[config.mk]
export PLATFORM = asap7
export DESIGN_NAME = wrr_router
export DESIGN_NICKNAME = d
export VERILOG_FILES = /design/src/rtl/tl_pkg.sv /design/src/rtl/rr_next_sel.sv /design/src/rtl/wrr_router.sv
export SDC_FILE = /design/constraint.sdc
export NUM_CORES = 1
export LEC_CHECK = 0
export ABC_AREA = 1
export BUFFER_PORTS_ARGS = -buffer_cell BUFx2_ASAP7_75t_R
export CAP_MARGIN = 20
export CORE_ASPECT_RATIO = 1.1
export CORE_MARGIN = 1.5
export CORE_UTILIZATION = 50
export CORNER = TC
export CTS_BUF_LIST = BUFx2_ASAP7_75t_R BUFx4_ASAP7_75t_R BUFx8_ASAP7_75t_R
export DETAILED_ROUTE_END_ITERATION = 12
export GPL_TIMING_DRIVEN = 0
export HOLD_SLACK_MARGIN = 2.0
export PLACE_DENSITY = 0.83
export SLEW_MARGIN = 20
export SYNTH_ARGS = -nofsm -noshare
export SYNTH_HDL_FRONTEND = slang
export SYNTH_HIERARCHICAL = 1
export SYNTH_MINIMUM_KEEP_SIZE = 0
export SYNTH_SLANG_ARGS = --single-unit
[constraint.sdc]
# times in ps, capacitances in fF
create_clock -name clk -period 940 [get_ports clk]
set_input_delay 188 -clock clk [delete_from_list [all_inputs] [get_ports clk]]
set_output_delay 188 -clock clk [all_outputs]
set_load 1 [all_outputs]
[src/rtl/tl_pkg.sv]
// Shared transaction-layer definitions: default destination field position,
// destination/index width helper and the arbitration mode encodings.
package tl_pkg;

    localparam int DEST_LSB_DEF = 8;

    localparam logic MODE_WRR  = 1'b0;
    localparam logic MODE_PRIO = 1'b1;

    // Width of a channel index / destination field for n channels.
    function automatic int dest_w(input int n);
        return (n > 1) ? $clog2(n) : 1;
    endfunction

endpackage

[src/rtl/rr_next_sel.sv]
// Circular next-eligible search: first set bit of req_i at or after start_i,
// wrapping N-1 -> 0. Ports: req_i (eligible mask), start_i, idx_o, found_o.
module rr_next_sel
    import tl_pkg::*;
#(
    parameter int  N  = 4,
    localparam int IW = dest_w(N)
) (
    input  logic [N-1:0]  req_i,
    input  logic [IW-1:0] start_i,
    output logic [IW-1:0] idx_o,
    output logic          found_o
);

    logic [IW-1:0] cand;

    // Walk backwards so the candidate closest to start_i is written last.
    // N is a power of two, so the IW-bit add wraps the index for free.
    always_comb begin
        idx_o   = '0;
        found_o = 1'b0;
        cand    = '0;
        for (int k = N - 1; k >= 0; k--) begin
            cand = start_i + IW'(k);
            if (req_i[cand]) begin
                idx_o   = cand;
                found_o = 1'b1;
            end
        end
    end

endmodule

[src/rtl/wrr_router.sv]
// Weighted-round-robin / strict-priority arbiter popping NUM_CH input FIFOs
// and routing each word to the output FIFO named by its destination field.
// Ports: clk, reset (sync, active-high), active, mode, weights, empty,
// almost_full, data_in (valid the cycle after pop) -> pop, push, data_out,
// grant_idx. All outputs are registered.
module wrr_router
    import tl_pkg::*;
#(
    parameter int  NUM_CH   = 4,
    parameter int  DATA_W   = 12,
    parameter int  DEST_LSB = DEST_LSB_DEF,
    parameter int  WEIGHT_W = 4,
    localparam int IW       = dest_w(NUM_CH)
) (
    input  logic                       clk,
    input  logic                       reset,
    input  logic                       active,
    input  logic                       mode,
    input  logic [NUM_CH*WEIGHT_W-1:0] weights,
    input  logic [NUM_CH-1:0]          empty,
    input  logic [NUM_CH-1:0]          almost_full,
    input  logic [DATA_W-1:0]          data_in,
    output logic [NUM_CH-1:0]          pop,
    output logic [NUM_CH-1:0]          push,
    output logic [DATA_W-1:0]          data_out,
    output logic [IW-1:0]              grant_idx
);

    logic [IW-1:0]       ptr_q, ptr_d;
    logic [WEIGHT_W-1:0] credit_q, credit_d;
    logic                start_q, start_d;
    logic [NUM_CH-1:0]   pop_q, pop_d;
    logic                inflight_q;
    logic [NUM_CH-1:0]   push_q, push_d;
    logic [DATA_W-1:0]   data_q, data_d;

    logic [NUM_CH-1:0]   wnz;
    logic [NUM_CH-1:0]   wrr_req;
    logic [IW-1:0]       sel_start;
    logic [IW-1:0]       s_idx, p_idx;
    logic                s_found, p_found;
    logic [WEIGHT_W-1:0] w_sel;
    logic                can_pop;
    logic                keep;

    always_comb begin
        for (int i = 0; i < NUM_CH; i++) begin
            wnz[i] = |weights[i*WEIGHT_W +: WEIGHT_W];
        end
    end

    assign wrr_req = ~empty & wnz;

    // start_q marks a pointer whose credit was never loaded (after reset or
    // strict mode): search includes the pointer itself. Otherwise the search
    // begins one past it, so the current channel is considered last.
    assign sel_start = start_q ? ptr_q : ptr_q + IW'(1);

    rr_next_sel #(.N(NUM_CH)) u_wrr_sel (
        .req_i   (wrr_req),
        .start_i (sel_start),
        .idx_o   (s_idx),
        .found_o (s_found)
    );

    rr_next_sel #(.N(NUM_CH)) u_prio_sel (
        .req_i   (~empty),
        .start_i ('0),
        .idx_o   (p_idx),
        .found_o (p_found)
    );

    assign w_sel   = weights[int'(s_idx)*WEIGHT_W +: WEIGHT_W];
    assign can_pop = active & ~(|almost_full);
    assign keep    = ~start_q & (credit_q != '0)
                   & ~empty[ptr_q] & wnz[ptr_q];

    always_comb begin
        ptr_d    = ptr_q;
        credit_d = credit_q;
        start_d  = start_q;
        pop_d    = '0;
        if (mode == MODE_PRIO) begin
            start_d = 1'b1;
            if (can_pop && p_found) begin
                ptr_d        = p_idx;
                pop_d[p_idx] = 1'b1;
            end
        end else if (can_pop) begin
            if (keep) begin
                credit_d     = credit_q - WEIGHT_W'(1);
                pop_d[ptr_q] = 1'b1;
            end else if (s_found) begin
                // Move, load and pop in the same cycle.
                ptr_d        = s_idx;
                credit_d     = w_sel - WEIGHT_W'(1);
                start_d      = 1'b0;
                pop_d[s_idx] = 1'b1;
            end
        end
    end

    always_comb begin
        push_d = '0;
        data_d = data_q;
        if (inflight_q) begin
            push_d[data_in[DEST_LSB +: IW]] = 1'b1;
            data_d                          = data_in;
        end
    end

    always_ff @(posedge clk) begin
        if (reset) begin
            ptr_q      <= '0;
            credit_q   <= '0;
            start_q    <= 1'b1;
            pop_q      <= '0;
            inflight_q <= 1'b0;
            push_q     <= '0;
            data_q     <= '0;
        end else begin
            ptr_q      <= ptr_d;
            credit_q   <= credit_d;
            start_q    <= start_d;
            pop_q      <= pop_d;
            inflight_q <= |pop_q;
            push_q     <= push_d;
            data_q     <= data_d;
        end
    end

    assign pop       = pop_q;
    assign push      = push_q;
    assign data_out  = data_q;
    assign grant_idx = ptr_q;

endmodule

[asap7_excerpts/config.mk]
# From asap7/config.mk (excerpt)
# The design's config.mk overrides what is set with ?=.
export DONT_USE_CELLS          = *x1p*_ASAP7* *xp*_ASAP7*
export DONT_USE_CELLS          += SDF* ICG*
export IO_PLACER_H             ?= M4
export IO_PLACER_V             ?= M5
export PLACE_DENSITY ?= 0.60
export MIN_ROUTING_LAYER       ?= M2
export MIN_CLK_ROUTING_LAYER   ?= M4
export MAX_ROUTING_LAYER       ?= M7
[asap7_excerpts/tech.lef]
# From asap7/lef/asap7_tech_1x_201209.lef (excerpt)
LAYER M2
  TYPE ROUTING ;
  DIRECTION HORIZONTAL ;
  WIDTH 0.018 ;
  PITCH 0.045 0.036 ;
END M2
LAYER M3
  TYPE ROUTING ;
  DIRECTION VERTICAL ;
  PITCH 0.036 ;
  WIDTH 0.018 ;
END M3
LAYER M4
  TYPE ROUTING ;
  DIRECTION HORIZONTAL ;
  PITCH 0.048 ;
  WIDTH 0.024 ;
END M4
LAYER M5
  TYPE ROUTING ;
  DIRECTION VERTICAL ;
  PITCH 0.048 ;
  WIDTH 0.024 ;
END M5
LAYER M6
  TYPE ROUTING ;
  DIRECTION HORIZONTAL ;
  PITCH 0.064 ;
  WIDTH 0.032 ;
END M6
LAYER M7
  TYPE ROUTING ;
  DIRECTION VERTICAL ;
  PITCH 0.064 ;
  WIDTH 0.032 ;
  TYPE ROUTING ;
  DIRECTION VERTICAL ;
END M7
# From asap7/lef/asap7sc7p5t_28_R_1x_220121a.lef (excerpt)
SITE asap7sc7p5t
  CLASS CORE ;
  SIZE 0.054 BY 0.270 ;
END asap7sc7p5t
[asap7_excerpts/setRC.tcl]
# From asap7/setRC.tcl (excerpt)
# Resistance in kohm and capacitance in fF, per um of wire. Final timing uses extracted values instead.
set_layer_rc -layer M2 -resistance 4.62311E-02 -capacitance 1.84542E-01
set_layer_rc -layer M3 -resistance 3.63251E-02 -capacitance 1.53955E-01
set_layer_rc -layer M4 -resistance 2.03083E-02 -capacitance 1.89434E-01
set_layer_rc -layer M5 -resistance 1.93005E-02 -capacitance 1.71593E-01
set_layer_rc -layer M6 -resistance 1.18619E-02 -capacitance 1.76146E-01
set_layer_rc -layer M7 -resistance 1.25311E-02 -capacitance 1.47030E-01
set_wire_rc -signal -resistance 3.23151E-02 -capacitance 1.73323E-01
set_wire_rc -clock -resistance 5.13971E-02 -capacitance 1.44549E-01
[asap7_excerpts/cells.lib]
/* An excerpt, not the whole library; the values are those that the flow read. Cells: for some kinds
   of gate, the type with the most instances after synthesis. Some cells of the worst setup path
   after layout are included. Some of that path's arcs have their delay table, with only the index
   points near the path's slews and loads. Where several tables fit an arc's edges, the slowest sets
   its delay; tables that set no delay on this path are left out. Units and nominal conditions, the
   same in each file, are given once. Everything else is left out. */
/* asap7/lib/NLDM/asap7sc7p5t_INVBUF_RVT_TT_nldm_220122.lib.gz */
library (asap7sc7p5t_INVBUF_RVT_TT_nldm_211120) {
  delay_model : table_lookup;
  capacitive_load_unit (1,ff);
  leakage_power_unit : "1pW";
  time_unit : "1ps";
  voltage_unit : "1V";
  input_threshold_pct_fall : 50;
  input_threshold_pct_rise : 50;
  nom_temperature : 25;
  nom_voltage : 0.7;
  output_threshold_pct_fall : 50;
  output_threshold_pct_rise : 50;
  slew_lower_threshold_pct_fall : 10;
  slew_lower_threshold_pct_rise : 10;
  slew_upper_threshold_pct_fall : 90;
  slew_upper_threshold_pct_rise : 90;
  operating_conditions (PVT_0P7V_25C) {
    process : 1;
    temperature : 25;
    voltage : 0.7;
  }
  lu_table_template (delay_template_7x7_x1) {
    variable_1 : input_net_transition;
    variable_2 : total_output_net_capacitance;
  }
  cell (INVx1_ASAP7_75t_R) {
    area : 0.04374;
    leakage_power () {
      value : 51.1588;
    }
    pin (Y) {
      direction : output;
      function : "!A";
      timing () {
        related_pin : "A";
        timing_sense : negative_unate;
        timing_type : combinational;
        cell_fall (delay_template_7x7_x1) {
          index_1 ("10, 20, 40");
          index_2 ("0.72, 1.44, 2.88");
          values ( \
            "7.71302, 10.1596, 14.8368", \
            "10.1061, 13.3743, 18.4017", \
            "13.269, 17.8226, 24.5832" \
          );
        }
      }
    }
    pin (A) {
      direction : input;
      capacitance : 0.619928;
    }
  }
}
/* asap7/lib/NLDM/asap7sc7p5t_OA_RVT_TT_nldm_211120.lib.gz */
library (asap7sc7p5t_OA_RVT_TT_nldm_211120) {
  lu_table_template (delay_template_7x7_x1) {
    variable_1 : input_net_transition;
    variable_2 : total_output_net_capacitance;
  }
  cell (OA21x2_ASAP7_75t_R) {
    area : 0.10206;
    leakage_power () {
      value : 177.822;
    }
    pin (Y) {
      direction : output;
      function : "(A1 * B) + (A2 * B)";
    }
    pin (A1) {
      direction : input;
      capacitance : 0.554684;
    }
    pin (A2) {
      direction : input;
      capacitance : 0.584891;
    }
    pin (B) {
      direction : input;
      capacitance : 0.572654;
    }
  }
  cell (OAI21x1_ASAP7_75t_R) {
    area : 0.11664;
    pin (Y) {
      direction : output;
      function : "(!A1 * !A2) + (!B)";
      timing () {
        related_pin : "B";
        timing_sense : negative_unate;
        timing_type : combinational;
        when : "(!A1 * A2)";
        cell_rise (delay_template_7x7_x1) {
          index_1 ("10, 20");
          index_2 ("1.44, 2.88, 5.76");
          values ( \
            "9.22537, 12.1412, 17.976", \
            "12.2765, 15.8883, 21.7398" \
          );
        }
      }
    }
    pin (A1) {
      direction : input;
      capacitance : 1.1124;
    }
    pin (A2) {
      direction : input;
      capacitance : 0.952497;
    }
    pin (B) {
      direction : input;
      capacitance : 1.25069;
    }
  }
}
/* asap7/lib/NLDM/asap7sc7p5t_SIMPLE_RVT_TT_nldm_211120.lib.gz */
library (asap7sc7p5t_SIMPLE_RVT_TT_nldm_211120) {
  lu_table_template (delay_template_7x7_x1) {
    variable_1 : input_net_transition;
    variable_2 : total_output_net_capacitance;
  }
  cell (NAND2x2_ASAP7_75t_R) {
    area : 0.1458;
    leakage_power () {
      value : 182.471;
    }
    pin (Y) {
      direction : output;
      function : "(!A) + (!B)";
    }
    pin (A) {
      direction : input;
      capacitance : 1.92205;
    }
    pin (B) {
      direction : input;
      capacitance : 2.03952;
    }
  }
  cell (NOR2x1_ASAP7_75t_R) {
    area : 0.08748;
    leakage_power () {
      value : 82.0628;
    }
    pin (Y) {
      direction : output;
      function : "(!A * !B)";
      timing () {
        related_pin : "A";
        timing_sense : negative_unate;
        timing_type : combinational;
        cell_rise (delay_template_7x7_x1) {
          index_1 ("5, 10, 20");
          index_2 ("1.44, 2.88");
          values ( \
            "12.3667, 18.0219", \
            "13.9278, 19.6124", \
            "16.6966, 22.4117" \
          );
        }
      }
    }
    pin (A) {
      direction : input;
      capacitance : 1.00136;
    }
    pin (B) {
      direction : input;
      capacitance : 1.01718;
    }
  }
  cell (XOR2x1_ASAP7_75t_R) {
    area : 0.17496;
    pin (Y) {
      direction : output;
      function : "(A * !B) + (!A * B)";
      timing () {
        related_pin : "A";
        timing_sense : positive_unate;
        timing_type : combinational;
        when : "!B";
        cell_fall (delay_template_7x7_x1) {
          index_1 ("10, 20");
          index_2 ("0.72, 1.44");
          values ( \
            "24.0572, 26.0569", \
            "26.6104, 28.6239" \
          );
        }
      }
    }
    pin (A) {
      direction : input;
      capacitance : 1.519;
    }
    pin (B) {
      direction : input;
      capacitance : 1.52258;
    }
  }
}
# Word-level counts from Yosys, hierarchy flattened
# Index checks and enable logic that the tools add are counted.
# word_totals
regBits,28
in_bits,40
out_inout_bits,22
elab_cells,109
# op_classes
addsub,6
n_lt_le_gt_ge,12
n_eq_ne,2
shifts,1
mux,49
bitwise_logic,12
reduce_logical,20
# op_table
operator,n
$mux W2,14
$mux W4,7
$lt A2 B3 Y1 const B,8
$reduce_or A4 Y1,6
$mux W1,18
$shiftx A16 B5 Y4,1
$bmux W1 S2,6
$demux W1 S2,4
$ge A2 B1 Y1 const B,4
$sub A4 B1 Y4 const B,2
$not A1 Y1,6
$reduce_and A3 Y1,2
$reduce_bool A2 Y1,3
$logic_and A1 B1 Y1,5
$add A2 B1 Y2 const B,2
$add A2 B2 Y2 const B,2
$and A1 B1 Y1,4
$and A4 B4 Y4,1
$ne A2 B1 Y1 const B,2
$not A4 Y4,1
$reduce_and A4 Y1,1
$reduce_bool A4 Y1,1
$reduce_or A2 Y1,2

# Longest topological paths before layout
# logic_depth
depth_word,17
mapped_depth,21
mapped_depth_nobuf,20

# By module
# Netlist, hierarchy kept.
# by_module_without_submodules
module,n_inst,cells_each,area_each_um2,seq_area_each_um2
wrr_router,1,255,29.393,8.165
rr_next_sel,2,47,5.045,0.000

# Least setup slack after synthesis
# OpenSTA, ideal clock, no wires.
# synth_path
path_type,input port to flip-flop
startpoint,input port weights[15]
endpoint,register credit_q[2]
setup_ps,20.7
arrival_time_ps,540.8
required_time_ps,919.3
slack_ps,378.5
path_stages,20
path_buffers,1
cell_sequence,NOR2x1 -> INVx1 -> OA21x2 -> NAND2x2 -> INVx1 -> OAI21x1 -> NAND2x1 -> NOR2x1 -> OAI21x1 -> OAI21x1 -> BUFx2 -> NOR2x1 -> AOI22x1 -> OAI21x1 -> OAI21x1 -> NAND2x2 -> INVx3 -> NAND2x2 -> XOR2x1 -> AOI21x1
# synth_via
elab_chain_cells,12
word_cells_on_any_way,27
classes_between,add/sub: 1; shift: 1; mux: 20; bitwise: 2; reduce/logical: 3
# synth_lines
item,line,text
from (decl),wrr_router.sv:19,"input logic [NUM_CH*WEIGHT_W-1:0] weights,"
$reduce_or A4 Y1 (*),wrr_router.sv:48,wnz[i] = |weights[i*WEIGHT_W +: WEIGHT_W];
$and A4 B4 Y4 (*),wrr_router.sv:52,assign wrr_req = ~empty & wnz;
named net wrr_req[3],wrr_router.sv:38,logic [NUM_CH-1:0] wrr_req;
$bmux W1 S2,rr_next_sel.sv:25,if (req_i[cand]) begin
$mux W1 (implied by the code),rr_next_sel.sv:25,
$mux W2 (3 in a row),rr_next_sel.sv:25,
$mux W2 (*),rr_next_sel.sv:25,
named net s_idx[0],wrr_router.sv:40,"logic [IW-1:0] s_idx, p_idx;"
$shiftx A16 B5 Y4 (*),wrr_router.sv:73,assign w_sel = weights[int'(s_idx)*WEIGHT_W +: WEIGHT_W];
$sub A4 B1 Y4 (*),wrr_router.sv:96,credit_d = w_sel - WEIGHT_W'(1);
$mux W4 (*),wrr_router.sv:93,end else if (s_found) begin
$mux W4 (*),wrr_router.sv:90,if (keep) begin
to (signal assigned),wrr_router.sv:123,credit_q <= credit_d;
to (decl),wrr_router.sv:30,"logic [WEIGHT_W-1:0] credit_q, credit_d;"
# Mark *: on every way through the listed nets, which the timed path passes. The rest lies on a longest branch. The select of a mux whose other input is x is not followed.
# A chain may end at the register's enable or synchronous reset.

# Worst setup path after layout
# Ends and elaborated chain as after synthesis.

# Use of the excerpt's cells after synthesis
# synth_cells_by_type
lib_cell,n,area_um2
INVx1,64,2.799
OA21x2,35,3.572
NOR2x1,33,2.887
NAND2x2,32,4.666
OAI21x1,30,3.499
XOR2x1,1,0.175
types not in the excerpt (28),154,21.885
total,349,39.483

# Cell delays on the worst setup path of the routed design
# With extracted wires. A load is pins plus wire; the timer also models wire resistance, so a delay can differ from the table's value at that load.
# layout_path_start
path_type,input port to flip-flop
input_arrival_ps,188.0
# layout_path_arcs
lib_cell,pins,edges,input_wire_delay_ps,input_transition_ps,fanout,load_cap_fF,arc_delay_ps
BUFx2,A -> Y,fall -> fall,0.1,0.2,2,1.90,17.8
NOR2x1,A -> Y,fall -> rise,0.1,11.3,2,2.02,16.5
INVx1,A -> Y,rise -> fall,0.1,22.6,2,1.84,15.3
OA21x2,A1 -> Y,fall -> fall,0.1,17.8,2,4.32,33.1
NAND2x2,B -> Y,fall -> rise,0.7,22.3,2,2.74,17.1
INVx1,A -> Y,rise -> fall,0.2,19.8,1,1.06,11.6
OAI21x1,A2 -> Y,fall -> rise,0.1,12.3,2,2.41,18.8
NAND2x1,B -> Y,rise -> fall,0.4,29.0,2,2.34,18.0
NOR2x1,B -> Y,fall -> rise,0.3,22.5,1,1.33,15.8
OAI21x1,B -> Y,rise -> fall,0.1,19.1,1,1.38,14.5
OAI21x1,B -> Y,fall -> rise,0.1,16.0,2,1.62,11.4
BUFx2,A -> Y,rise -> rise,0.2,22.1,10,8.99,37.8
NOR2x1,A -> Y,rise -> fall,1.6,45.7,5,5.30,37.8
AOI22x1,B2 -> Y,fall -> rise,0.4,47.7,1,1.29,23.5
OAI21x1,B -> Y,rise -> fall,0.1,28.5,1,1.30,16.3
OAI21x1,B -> Y,fall -> rise,0.1,17.8,1,2.16,13.2
NAND2x2,A -> Y,rise -> fall,0.2,28.5,3,4.35,16.6
INVx3,A -> Y,fall -> rise,0.4,23.6,2,2.69,12.9
NAND2x2,A -> Y,rise -> fall,0.2,14.4,3,3.25,12.3
XOR2x1,A -> Y,fall -> fall,0.3,15.2,1,1.10,26.4
AOI21x1,A2 -> Y,fall -> rise,0.1,20.2,1,0.74,14.2
# layout_capture
arrival_time_ps,594.9
required_time_ps,978.3
slack_ps,383.4

==> results.tsv <==
metric	value	unit
postCtsSetupRepairBufs	0	
portBuffers	61	
antenna_cells	0	
hold_path.startpoint	data_out[2]	
insertion_delay	53	ps
die_h	12.32	um
routed-wl-m3	356	um
tightestPinTransition	63.30	ps
crit_path_start_kind	input pin	
first_pass_iters	2	
maxSlewViolCount	0	
die_area	141.3	um^2
min_path_cells	2	
worst-r2r-cell-count	20	
grt_pass1_wl	1.248	mm
yosysTopAreaCellShare	20.68	%
grt_overflow	0	
postRouteAntennaNets	0	
p_per_area	2004	nW/um^2
dr_wl_m4	55	um
period_minus_slack	556.6	ps
finalNetCount	459	
cts_tree	done	
setup-violations-final	0	
yosysMostFrequentCell	INVx1	
drive_gt1_share	39.95	%
vdd_drop_max	489.3	uV
ys_top_cells_by_area	DFFHQNx1, NAND2x2, OA21x2	
synth_top_area_cell	DFFHQNx1	
fin_skew	5.824	ps
clock_sinks	28	
area_delta_synth_final	17.47	%
holdBufCountCts	0	
min_to	data_out[2]	
grt_pass1_vias	2885	
status	finished clean	
timing.rr.start	grant_idx[0]	
utilization	59.97	%
core-area	77.33	um^2
fin_crit_sh	59.21	%
max_slew_margin	80.22	%
wire_per_inst	1.471	um
finalHoldViolations	0	
synth.distinct_cells	34	
multi_input_area	25.89	um^2
drtIter0Drc	34	
clock.fmax	1797	MHz
fp.dieW	11.47	um
crit_buf_inv	5	
seq_area_frac_synth	20.68	%
fillers	466	
path_cells	BUFx2 > NOR2x1 > INVx1 > OA21x2 > NAND2x2 > INVx1 > OAI21x1 > NAND2x1 > NOR2x1 > OAI21x1 > OAI21x1 > BUFx2 > NOR2x1 > AOI22x1 > OAI21x1 > OAI21x1 > NAND2x2 > INVx3 > NAND2x2 > XOR2x1 > AOI21x1	
fin_setup_tns	0	ps
grt_max_degree	17	
htreeDepth	1	
pre_cts_slack	326.7	ps
cp.arrival	595	ps
grt.total_usage	6.471	%
synth_area_per_cell	0.1131	um^2
io_pins	62	
rsz0062_at_grt	false	
path_class	input pin to register	
routed_via_density	5.940	
synth_flop_cell	DFFHQNx1	
worstPathMaxFanout	10	
rr_endpoint	credit_q[2]	
synth-seq-cells	28	
crit_top_cell	OAI21x1	
worst_path_max_delay_cell	NOR2x1	
slowest_delay	38	ps
rows	34	
cp_top_family	compound AO/OA/AOI/OAI gates	
netlist_area	39.48	um^2
cts-root-buf	BUFx2	
cts.path.max_buffers	2	
clkTransAtPathRegs	45	ps
post_cts_resized	0	
start_util	51.06	%
wl_m2	259	um
yosysWarningCount	34	
p_leak	43.45	nW
rrSetupSlack	398	ps
via_count	2887	
power	92.93	uW
gp_congestion	0.5121	
seq_area	8.165	um^2
drc	0	
timing.final.ws_setup	383.4	ps
synth-async-reset-ratio	0	%
wirelength	715	um
path_depth	21	
required	978	ps
synth_cells	349	
end_kind	register	
maxCapViolCount	0	
synth_common_cells	INVx1, OA21x2, NOR2x1	
hp-class	register to register	
hpwlAfterDp	643.7	um
cts_made_buffers	3	
worst min-delay path: cells and delay by family, from the launching register on:
family,cells,cell delay (ps)
compound gates,1,23
flops,1,55
buf+inv,1,9
kinds of logic (layout without fill, tap and decap cells):
kind of cell / after synthesis / in the layout / synth area share, %
flops: 28 / 28 / 20.68
xor+xnor: 4 / 4 / 1.736
simple gates: 129 / 129 / 35.04
other cells: 1 / 5 / 0.1108
buf+inv: 84 / 149 / 13.63
compound gates: 103 / 103 / 28.80
metal layers:
| layer | global-route usage (%) | share of wire [%] | up-vias |
|---|---|---|---|
| M7 | 0 | 0 | - |
| M6 | 0 | 0 | 0 |
| M5 | 2.405 | 6.2 | 0 |
| M4 | 1.692 | 7.7 | 37 |
| M3 | 13.56 | 50 | 128 |
| M2 | 13.64 | 36 | 1496 |
| M1 | - | - | 1226 |
placed cells by master, fill, tap and decap left out, types with 2 or more instances in the layout:
| cell type | n |
|---|---|
| AO22x2 | 2 |
| OAI21x1 | 30 |
| AND2x2 | 7 |
| INVx8 | 3 |
| BUFx2 | 70 |
| DFFHQNx1 | 28 |
| AO21x1 | 10 |
| OR4x1 | 5 |
| OA21x2 | 35 |
| INVx3 | 3 |
| NAND2x2 | 32 |
| INVx4 | 3 |
| NAND3x1 | 3 |
| XNOR2x1 | 2 |
| NAND2x1 | 31 |
| AOI22x1 | 3 |
| AOI21x1 | 21 |
| BUFx12f | 4 |
| INVx1 | 64 |
| TIELOx1 | 5 |
| NOR2x1 | 33 |
| AND3x1 | 9 |
| OR3x1 | 4 |
worst max path at each step:
stage / from / to / slack, ps
final: weights[15] / credit_q[2] / 383
after global routing: weights[14] / credit_q[2] / 368
after CTS: weights[14] / credit_q[2] / 385
after detailed placement: weights[14] / credit_q[2] / 327
after global placement: weights[14] / credit_q[2] / 333
after floorplan: weights[15] / credit_q[2] / 379
where the power goes:
group,leakage [nW],internal [mW],switching [mW]
Combinational,37.0,0.0171,0.0256
Sequential,6.12,0.0355,0.000241
Clock,0.281,0.00380,0.0106
Total,43.5,0.0564,0.0365
state kept, by name, summed over array words and instances (netlist names):
signal / count
credit_q: 4
data_out: 12
grant_idx: 2
inflight_q: 1
pop: 4
push: 4
start_q: 1
metrics by stage:
step	hold WS, ps	cells	cell area (um^2)
finish	64.60	486	46.38
global route	67.86	486	46.38
CTS	64.88	486	46.38
detailed placement	66.77	482	46.09
global placement	66.50	482	46.09
floorplan	69.15	353	39.66
final cells by class:
type	count	area share [%]
plain buffers	10	3.207
clock buffers	3	0.4715
clock inverters	1	0.1572
inverters	74	8.394
multi-input cells	236	55.83
flip-flops and latches	28	17.60
well taps	68	4.275
tie cells	5	0.4715
repair buffers	61	9.588
Power figures use the tool's default switching activity.
